==> config.mk <==
export PLATFORM = ihp-sg13g2
export DESIGN_NAME = serial_magnitude_cmp_ctrl
export DESIGN_NICKNAME = d
export VERILOG_FILES = /design/src/rtl/serial_cmp_pkg.sv /design/src/rtl/bit_cmp_cell.sv /design/src/rtl/serial_magnitude_cmp_ctrl.sv
export SDC_FILE = /design/constraint.sdc
export NUM_CORES = 1
export LEC_CHECK = 0
export BUFFER_PORTS_ARGS = -buffer_cell sg13g2_buf_1
export CAP_MARGIN = 10
export CORE_MARGIN = 25
export CORE_UTILIZATION = 41
export DETAILED_ROUTE_END_ITERATION = 7
export GPL_TIMING_DRIVEN = 0
export SYNTH_ARGS = -nofsm -noshare
export SYNTH_HDL_FRONTEND = slang
export SYNTH_SLANG_ARGS = --single-unit
==> constraint.sdc <==
create_clock -name clk_i -period 1.6 [get_ports clk_i]
set_input_delay 0.08 -clock clk_i [delete_from_list [all_inputs] [get_ports clk_i]]
set_output_delay 0.08 -clock clk_i [all_outputs]
set_load 0.02 [all_outputs]
==> src/rtl/serial_cmp_pkg.sv <==
// Shared types and helpers for the bit-serial magnitude comparator.
package serial_cmp_pkg;

    typedef enum logic [1:0] {
        IDLE  = 2'd0,
        SHIFT = 2'd1,
        DONE  = 2'd2
    } state_e;

    function automatic int cnt_w(input int width);
        return $clog2(width + 1);
    endfunction

endpackage

==> src/rtl/bit_cmp_cell.sv <==
// Combinational single-bit comparator cell, reused every bit-cycle by the sequencer.
module bit_cmp_cell (
    input  logic a_i,
    input  logic b_i,
    output logic eq_o,
    output logic neq_o,
    output logic l_o,
    output logic g_o
);

    assign l_o   = ~a_i & b_i;
    assign g_o   = a_i & ~b_i;
    assign neq_o = a_i ^ b_i;
    assign eq_o  = ~(a_i ^ b_i);

endmodule

==> src/rtl/serial_magnitude_cmp_ctrl.sv <==
// Bit-serial MSB-first unsigned magnitude comparator with valid/ready on both the
// operand and the result side; one shared bit_cmp_cell does all the comparing.
module serial_magnitude_cmp_ctrl
    import serial_cmp_pkg::*;
#(
    parameter  int WIDTH      = 8,
    parameter  bit EARLY_EXIT = 1'b1,
    localparam int CW         = cnt_w(WIDTH)
) (
    input  logic             clk_i,
    input  logic             rst_i,
    input  logic             start_valid_i,
    output logic             start_ready_o,
    input  logic [WIDTH-1:0] a_i,
    input  logic [WIDTH-1:0] b_i,
    output logic             res_valid_o,
    input  logic             res_ready_i,
    output logic             eq_o,
    output logic             neq_o,
    output logic             l_o,
    output logic             g_o,
    output logic             busy_o,
    output logic [CW-1:0]    cycles_o
);

    state_e state_q, state_d;

    logic [WIDTH-1:0] sa_q, sb_q;
    logic [CW-1:0]    idx_q, cycles_q;
    logic             ls_q, gs_q;
    logic             eq_q, neq_q, l_q, g_q;

    logic cell_eq, cell_neq, cell_l, cell_g;
    logic decided, finish;
    logic fl_eq, fl_neq, fl_l, fl_g;

    bit_cmp_cell u_cell (
        .a_i   (sa_q[WIDTH-1]),
        .b_i   (sb_q[WIDTH-1]),
        .eq_o  (cell_eq),
        .neq_o (cell_neq),
        .l_o   (cell_l),
        .g_o   (cell_g)
    );

    // Once a higher bit has differed, the sticky flags own the decision.
    assign decided = ls_q | gs_q;
    assign finish  = (EARLY_EXIT && cell_neq) || (idx_q == '0);

    always_comb begin
        fl_l   = decided ? ls_q : cell_l;
        fl_g   = decided ? gs_q : cell_g;
        fl_neq = decided | cell_neq;
        fl_eq  = ~decided & cell_eq;
    end

    always_ff @(posedge clk_i) begin
        if (rst_i) begin
            state_q <= IDLE;
        end else begin
            state_q <= state_d;
        end
    end

    always_comb begin
        state_d = state_q;
        case (state_q)
            IDLE:    if (start_valid_i) state_d = SHIFT;
            SHIFT:   if (finish)        state_d = DONE;
            DONE:    if (res_ready_i)   state_d = IDLE;
            default:                    state_d = IDLE;
        endcase
    end

    always_comb begin
        start_ready_o = (state_q == IDLE);
        busy_o        = (state_q != IDLE);
        res_valid_o   = (state_q == DONE);
    end

    always_ff @(posedge clk_i) begin
        if (rst_i) begin
            sa_q     <= '0;
            sb_q     <= '0;
            idx_q    <= '0;
            cycles_q <= '0;
            ls_q     <= 1'b0;
            gs_q     <= 1'b0;
            eq_q     <= 1'b0;
            neq_q    <= 1'b0;
            l_q      <= 1'b0;
            g_q      <= 1'b0;
        end else begin
            case (state_q)
                IDLE: begin
                    if (start_valid_i) begin
                        sa_q     <= a_i;
                        sb_q     <= b_i;
                        idx_q    <= CW'(WIDTH - 1);
                        cycles_q <= '0;
                        ls_q     <= 1'b0;
                        gs_q     <= 1'b0;
                    end
                end
                SHIFT: begin
                    cycles_q <= cycles_q + CW'(1);
                    if (!decided) begin
                        ls_q <= cell_l;
                        gs_q <= cell_g;
                    end
                    sa_q  <= sa_q << 1;
                    sb_q  <= sb_q << 1;
                    idx_q <= idx_q - CW'(1);
                    if (finish) begin
                        eq_q  <= fl_eq;
                        neq_q <= fl_neq;
                        l_q   <= fl_l;
                        g_q   <= fl_g;
                    end
                end
                default: ;
            endcase
        end
    end

    assign eq_o     = eq_q;
    assign neq_o    = neq_q;
    assign l_o      = l_q;
    assign g_o      = g_q;
    assign cycles_o = cycles_q;

endmodule

# After elaboration in Yosys (flattened, before gate mapping)
# Cells that the tools add are included.
[word_totals]
regBits = 32
in_bits = 20
[classes]
n_addsub = 2
eq_ne = 5
n_mux = 17
bitwise_logic = 10
n_reduce_logical = 8
[ops]
columns = ["op", "count"]
rows = [
  ["case mux 8 bit (2 select lines)", 2],
  ["two-way mux 8 bit", 2],
  ["case mux 4 bit (2 select lines)", 2],
  ["two-way mux 4 bit", 2],
  ["two-way mux 2 bit", 3],
  ["case mux 2 bit (3 select lines)", 1],
  ["adder 4 x 1 -> 4 bit (second input constant)", 1],
  ["zero test 4 bit", 1],
  ["!= test 2 bit (second input constant)", 2],
  ["inverter 1 bit", 4],
  ["case mux 1 bit (2 select lines)", 2],
  ["AND reduction 2 bit", 2],
  ["nonzero test 2 bit", 2],
  ["subtractor 4 x 1 -> 4 bit (second input constant)", 1],
  ["AND 1 bit", 3],
  ["two-way mux 1 bit", 3],
  ["AND reduction 3 bit", 1],
  ["equality test 2 x 1 -> 1 bit (second input constant)", 1],
  ["equality test 2 bit (second input constant)", 1],
  ["zero test 2 bit", 1],
  ["!= test 2 x 1 -> 1 bit (second input constant)", 1],
  ["bitwise OR 1 bit", 2],
  ["logical OR 1 bit", 1],
  ["bitwise XOR 1 bit", 1],
]

# Longest topological paths before layout
# Gate-level depths: netlist of run 1.
[logic_depth]
word_depth = 4
depth_mapped = 6
depth_no_buf = 4

# By module
# Synthesis of run 1 repeated with hierarchy kept, for this count alone.
[hier_totals]
hier_cells = 175
hier_area_um2 = 2984.5
[modules_own_cells]
columns = ["module", "instances", "cells_per_inst", "area_per_inst_um2"]
rows = [
  ["serial_magnitude_cmp_ctrl", 1, 171, 2937.3],
  ["bit_cmp_cell", 1, 4, 47.2],
]

# Worst setup path after synthesis of run 1
# No wires, ideal clock.
[synth_path]
kind = "register to register"
start = "register state_q[0]"
end = "register cycles_q[3], in the netlist cycles_o[3]"
setup_ns = 0.126
arrival_ns = 0.797
required_time_ns = 1.474
setup_slack_ns = 0.677
path_stages_with_launch = 6
n_path_buf = 1
synth_period_minus_slack_ns = 0.923
path_cell_list = "dfrbpq_1 -> nor2_1 -> and2_1 -> buf_1 -> nand3b_1 -> a21oi_1"
[synth_between]
elab_chain_len = 3
word_cells_on_any_way = 6
cone_classes = "eq/ne (2); mux (1); reduce/logical (3)"
[synth_lines]
columns = ["element", "line", "source"]
rows = [
  ["start: declaration", "serial_magnitude_cmp_ctrl.sv:26", "state_e state_q, state_d;"],
  ["start signal: assignment", "serial_magnitude_cmp_ctrl.sv:61", "state_q <= state_d;"],
  ["zero test 2 bit (*)", "-", ""],
  ["named net start_ready_o", "serial_magnitude_cmp_ctrl.sv:13", "output logic start_ready_o,"],
  ["!= test 2 bit (no source line) or nonzero test 2 bit (tied branches)", "-", ""],
  ["AND reduction 2 bit (no source line)", "-", ""],
  ["end signal: assignment", "serial_magnitude_cmp_ctrl.sv:106", "cycles_q <= cycles_q + CW'(1);"],
  ["end: declaration", "serial_magnitude_cmp_ctrl.sv:29", "logic [CW-1:0] idx_q, cycles_q;"],
]
# Mark *: on every way through the listed nets, which the timed path passes. The rest lies on a longest branch.
# A chain may end at the register's enable or synchronous reset.

# Final worst setup path of run 1
[layout_path]
start = "register state_q[1]"
end = "register sa_q[4]"
[layout_between]
elab_chain_len = 3
word_cells_on_any_way = 6
cone_classes = "eq/ne (2); mux (1); reduce/logical (3)"
[layout_lines]
columns = ["element", "line", "source"]
rows = [
  ["equality test 2 x 1 -> 1 bit or zero test 2 bit (tied branches)", "serial_magnitude_cmp_ctrl.sv:94", "case (state_q)"],
  ["nonzero test 2 bit (no source line) or != test 2 bit (tied branches)", "-", ""],
  ["AND reduction 2 bit (no source line)", "-", ""],
  ["end signal: assignment", "serial_magnitude_cmp_ctrl.sv:97", "sa_q <= a_i;"],
  ["end signal: assignment", "serial_magnitude_cmp_ctrl.sv:111", "sa_q <= sa_q << 1;"],
  ["end: declaration", "serial_magnitude_cmp_ctrl.sv:28", "logic [WIDTH-1:0] sa_q, sb_q;"],
]
# Parallel ways exist; a longest one is shown, timed or not.

==> metrics.txt, run 1 <==
crit path kind=reg -> reg; hold crit path type=in -> reg; Gate Count Post-Synth=roughly 170; Worst EP required=about 1700 ps; startpoint types=flip-flop; largest net degree at the start of global routing=9; Fin. Hold Viols=0; Worst Skew=5.09 ps; Starting DRT DRC Count=46; Hold-fix buffers, CTS=0; Tot GR Track Use=0.0447; Tmin final=1460 ps; area grow syn2layout=21.2%; Leak=around 230 nW; Max Slew Vio Count=0; CTS resizes=0; Worst-path clk slew=40 ps; final worst setup slack=roughly 140 ps; dpl ws=123 ps; cell area after synthesis=0.00298 mm²; Initial DRT Pass Iterations=4; setup TNS=0 ps; highest fanout seen on the critical path=8; Slew headroom=0.862; Die Area=0.0183 mm²; routed wire length=5.45 mm; IO Port Bufs=30; CP Data Arrival Time=between 1500 and 2000 ps; pwr/cell area=around 530 mW/mm²; commonest non-fill, non-tap cell in the layout=buf_1; #FFs+latches synth=32; final setup vio count=0; dpl hpwl=just over 4 mm; H-tree depth=3; die height=about 140 µm; first-pass GRT wire length=roughly 8.4 mm; number of CTS-inserted buffers=9; Ports=31; Final Cycle Share=0.911; pins over their fanout limit=0; placed cell area=~0.0035 mm²; vias in the first global route=about 1300; Die Wd=around 140 µm; sequential area share after synthesis=0.526; status=finished, final reports clean; Vias=1317; vias per cell=~5.3; Synth Area per Inst=around 17 µm²; Yosys Warn Count=1; # diodes=0; postcts setup bufs=0; nets=about 270; CTS tree=done; Initial Utilization=0.424; Antenna Violating Nets Remaining=0; unrepaired setup endpoints after global routing=false; initial antenna violation count=0; fill count=between 400 and 500; most frequent cells in the layout=44 x buf_1, 43 x nor2_1, 32 x dfrbpq_1, 32 x tiehi, 17 x nor3_1; Root Buffer=buf_4; drt drc=0; Setup crit end kind=flip-flop; max-cap viol count=0; clk sinks=32; post-synthesis cell type count=30; VDD IR max=about 2.2 mV; Clock Path Buffers=2; share of cells above drive strength 1=0.0964; n_taps=0; Slew @ Worst Pin=around 350 ps; FMAX=0.686 GHz; site row count=22; core footprint=0.00703 mm²; wire per inst=~22 µm; Remaining Overflow, GRT=0; Clock Latency Late Sink=230 ps; final instance area=approximately 0.0036 mm²; Placer Congestion=0.487
per-stage QoR:
stage           util  hold slack, ps  total power (W)  instances
4_1_cts        0.514            38.6          0.00194        249
3_5_place_dp   0.495             278          0.00155        240
6_report       0.514            45.4          0.00193        249
3_3_place_gp   0.487             275          0.00153        232
2_1_floorplan      -             202          0.00146        202
5_1_grt        0.514            31.5          0.00202        249
registers in the layout, summed over array words and instances, names as in the netlist, 2 cells and up:
| signal | flops |
|---|---|
| state_q | 2 |
| sa_q | 8 |
| idx_q | 4 |
| cycles_o | 4 |
| sb_q | 8 |
logic make-up after synthesis:
group,synth area share
xor gates and xnor gates,0.00974
AOI/OAI and AO/OA,0.0809
and+or+nand+nor,0.233
muxes,0.0907
buffers and inverters,0.0573
other,0.00244
DFF,0.526
per-layer routing:
metal | up-vias | GRT usage | routed length, µm
Metal2 | 570 | 0.115 | 3090
Metal4 | 0 | 0 | 72
Metal1 | 737 | - | -
Metal3 | 10 | 0.0689 | 2300
Metal5 | - | 0 | 0
layout make-up:
cell class | count | area, µm² | share of cell area
inverter | 8 | 43.5 | 0.0121
clock buffer | 9 | 131 | 0.0362
sequential | 32 | 1570 | 0.434
tie | 32 | 232 | 0.0643
buffer | 9 | 127 | 0.0352
multi-input combinational | 121 | 1230 | 0.342
timing repair buffer | 38 | 276 | 0.0764
where the power goes:
group | internal [W] | total, W | switching, W
registers | 0.00119 | 0.00122 | 0.0000364
logic | 0.000145 | 0.000308 | 0.000164
clock network | 0.000205 | 0.000399 | 0.000194
synth_stat cells:
master         instances  area (µm²)
a21oi_1                8        72.6
nand2b_1               2        18.1
nand3_1                3        27.2
dlygate4sd2_1          1        14.5
nand2_1                1        7.26
buf_1                  6        43.5
and2_1                 1        9.07
nor3_1                17         154
buf_16                 1        45.4
nor4_2                 1        21.8
mux2_1                 5        90.7
nand3b_1               3        38.1
nor2b_2                1        12.7
nor2b_1                2        18.1
or2_1                  3        27.2
nor2_2                 1        10.9
mux2_2                 9         180
xor2_1                 2        29.0
nor4_1                 1        10.9
a221oi_1               2        29.0
tiehi                  1        7.26
inv_1                  8        43.5
nand4_1                1        10.9
a22oi_1                5        54.2
a21o_1                 1        12.7
o21ai_1                8        72.6
nand2b_2               1        14.5
buf_8                  1        23.6
nor2_1                43         312
dfrbpq_1              32        1570
worst max-delay path, stage by stage, from the launching register on:
cell      delay, ps
dfrbpq_1        230
nand2b_2        120
buf_8            70
buf_1           230
buf_16          140
buf_1           210
mux2_1          210
nor2_1           70
nor3_1           50
final timing paths:
path	start	endpoint	slack, ps	cells after the start
setup reg to reg	state_q[1]	sa_q[4]	140	8
hold reg to reg	g_o	g_o	280	2
setup / recovery	state_q[1]	sa_q[4]	140	8
hold / removal	a_i[0]	sa_q[0]	50	3
Note: power is estimated with default switching activity, not from simulation.
==> run 2, diff against run 1 <==
--- a/config.mk
+++ b/config.mk
@@ -9,8 +9,10 @@
 export CAP_MARGIN = 10
 export CORE_MARGIN = 25
 export CORE_UTILIZATION = 41
+export CTS_CLUSTER_DIAMETER = 100
 export DETAILED_ROUTE_END_ITERATION = 7
 export GPL_TIMING_DRIVEN = 0
 export SYNTH_ARGS = -nofsm -noshare
 export SYNTH_HDL_FRONTEND = slang
+export SYNTH_HIERARCHICAL = 1
 export SYNTH_SLANG_ARGS = --single-unit
==> run 2 against run 1 <==
Against the previous run: flip-flop and latch count unchanged; sequential power about the same; maximum frequency rose by 16%; synthesized area up 0.18%; first-iteration DRC count up 85%; combinational power hardly changed; via count up 0.76%; sequential share of layout area is 0.065 points lower; critical path depth down 1; critical path type unchanged.
==> metrics.txt, run 2 <==
status=finished, final reports clean; hold crit path type=in -> reg; Initial DRT Pass Iterations=4 (unchanged); highest fanout seen on the critical path=8 (unchanged); cell area after synthesis=0.00298 mm² (+0.18%); postcts setup bufs=0 (unchanged); Slew headroom=0.912 (+0.0502); Clock Latency Late Sink=220 ps (about the same); Die Area=0.0183 mm² (+0.11%); final worst setup slack=338 ps (+196 ps); post-synthesis cell type count=31 (+3.3%); n_taps=0 (unchanged); Synth Area per Inst=17.1 µm² (-2.1%); CTS resizes=0 (unchanged); area of the multi-input gates=0.00126 mm² (+2.4%); Synth top area share=0.525 (-0.000960); Hold Slack=46.6 ps (+1.25 ps); Antenna Violating Nets Remaining=0 (unchanged); most frequent cells in the layout=45 x nor2_1, 44 x buf_1, 32 x dfrbpq_1, 32 x tiehi, 21 x nor3_1; Yosys top cell by area=dfrbpq_1; pwr/cell area=531 mW/mm² (-0.71%); setup TNS=0 ps (unchanged); core footprint=0.00703 mm² (unchanged); FF/Latch Area=0.00157 mm² (unchanged); area grow syn2layout=21.2% (about the same); H-tree depth=3 (unchanged); share of cells above drive strength 1=0.0711 (-0.0252); Yosys Warn Count=4 (+3); #FFs+latches synth=32 (unchanged); Worst-path clk slew=40 ps (about the same); vias per cell=5.25 (-0.83%); Final Cycle Share=0.789 (-0.122); largest net degree at the start of global routing=9 (unchanged); Gate Count Post-Synth=175 (+2.3%); Worst EP required=1690 ps (-20 ps); startpoint types=flip-flop; CP Data Arrival Time=1360 ps (-200 ps); Tot Pwr=0.00192 W (-0.56%); Fin. Hold Viols=0 (unchanged); first-pass GRT wire length=8.53 mm (+1.6%); most frequent cells after synthesis=45 x nor2_1, 32 x dfrbpq_1, 21 x nor3_1, 14 x mux2_1; final setup vio count=0 (unchanged); Starting DRT DRC Count=85 (+85%); Hold-fix buffers, CTS=0 (unchanged); Worst Skew=2.71 ps (-2.38 ps); CTS tree=done; die height=135 µm (about the same); Setup crit end kind=flip-flop; pins over their fanout limit=0 (unchanged); routed wire length=5.37 mm (-1.5%); site row count=22 (unchanged); Die Wd=135 µm (about the same); dpl hpwl=4.30 mm (+3.3%); unrepaired setup endpoints after global routing=false; Tmin final=1260 ps (-196 ps); dpl ws=369 ps (+246 ps); IO Port Bufs=29 (-3.3%); count leader, synth=nor2_1; drt drc=0 (unchanged); commonest non-fill, non-tap cell in the layout=nor2_1; Max Slew Vio Count=0 (unchanged); Initial Utilization=0.425 (+0.000775); Tot GR Track Use=0.0435 (-0.00118); largest registers=sa_q (8), sb_q (8); Placer Congestion=0.472 (-3.0%); initial antenna violation count=0 (unchanged); vias in the first global route=1375 (+2.0%); crit path kind=reg -> reg; # diodes=0 (unchanged); number of CTS-inserted buffers=9 (unchanged); Vias=1327 (+0.76%); fill count=443 (+5.5%); Primary FF master, synth=dfrbpq_1; FMAX=0.792 GHz (+16%); nets=275 (+1.5%); Remaining Overflow, GRT=0 (unchanged); Clock Path Buffers=2 (unchanged); sequential area share after synthesis=0.525 (-0.000960); top cells by area, synth=dfrbpq_1 53%, nor2_1 11%, mux2_1 8.5%; Ports=31 (unchanged); wire per inst=21.2 µm (-3.0%); VDD IR max=2.71 mV (+21%); Leak=222 nW (-2.2%); Root Buffer=buf_4; max-cap viol count=0 (unchanged); Slew @ Worst Pin=220 ps (-126 ps); clk sinks=32 (unchanged)
-- run 2: cell count changes in the layout (fill, tap and decap cells not counted), moves of 3 or more --
cell | previous run | this run
nor2b_1 | 2 | 6
mux2_1 | 5 | 14
o21ai_1 | 8 | 5
mux2_2 | 9 | 1
nor3_1 | 17 | 21
-- run 2: worst max-delay path: stages, from the launching register on --
cell and delay [ps]:
dfrbpq_1 250, nor2b_2 150, buf_1 180, o21ai_1 80, buf_4 90, buf_1 130, or4_1 190, a21oi_2 70
-- run 2: worst paths after layout --
check	startpoint	to	slack [ps]	cells after the start
min reg2reg	eq_o	eq_o	300	2
max reg2reg	state_q[0]	eq_o	340	7
min	b_i[0]	sb_q[0]	50	3
max	state_q[0]	eq_o	340	7
-- run 2: metrics by stage --
| step | instance area (µm²) | util | std cells |
|---|---|---|---|
| after global routing | 3620 | 0.515 | 253 |
| after CTS | 3620 | 0.515 | 253 |
| after global placement | 3420 | 0.487 | 235 |
| after floorplan | 3210 | - | 206 |
| after detailed placement | 3490 | 0.496 | 244 |
| final | 3620 | 0.515 | 253 |
-- run 2: kinds of logic (layout without fill, tap and decap cells) --
kind of cell,after synthesis,after routing,share of synthesized area
AOI/OAI and AO/OA,19,19,0.0656
xor gates and xnor gates,3,3,0.0146
buffers and inverters,17,64,0.0492
DFF,32,32,0.525
muxes,15,15,0.0918
other,1,32,0.00243
and+or+nand+nor,88,88,0.251
-- run 2: metal layers --
metal	wire (µm)	global-route usage
Metal2	3160	0.116
Metal3	2180	0.0638
Metal4	31	0
Metal5	0	0
-- run 2: final cells by class --
type / instances / area share
flip-flops and latches: 32 / 0.434
multi-input cells: 125 / 0.349
repair buffers: 38 / 0.0763
tie cells: 32 / 0.0642
clock buffers: 9 / 0.0361
plain buffers: 11 / 0.0316
inverters: 6 / 0.00903
-- run 2: where the power goes --
group / switching [W] / internal [W]
registers: 0.0000394 / 0.00119
clock network: 0.000176 / 0.000205
logic: 0.000166 / 0.000143
total: 0.000382 / 0.00154
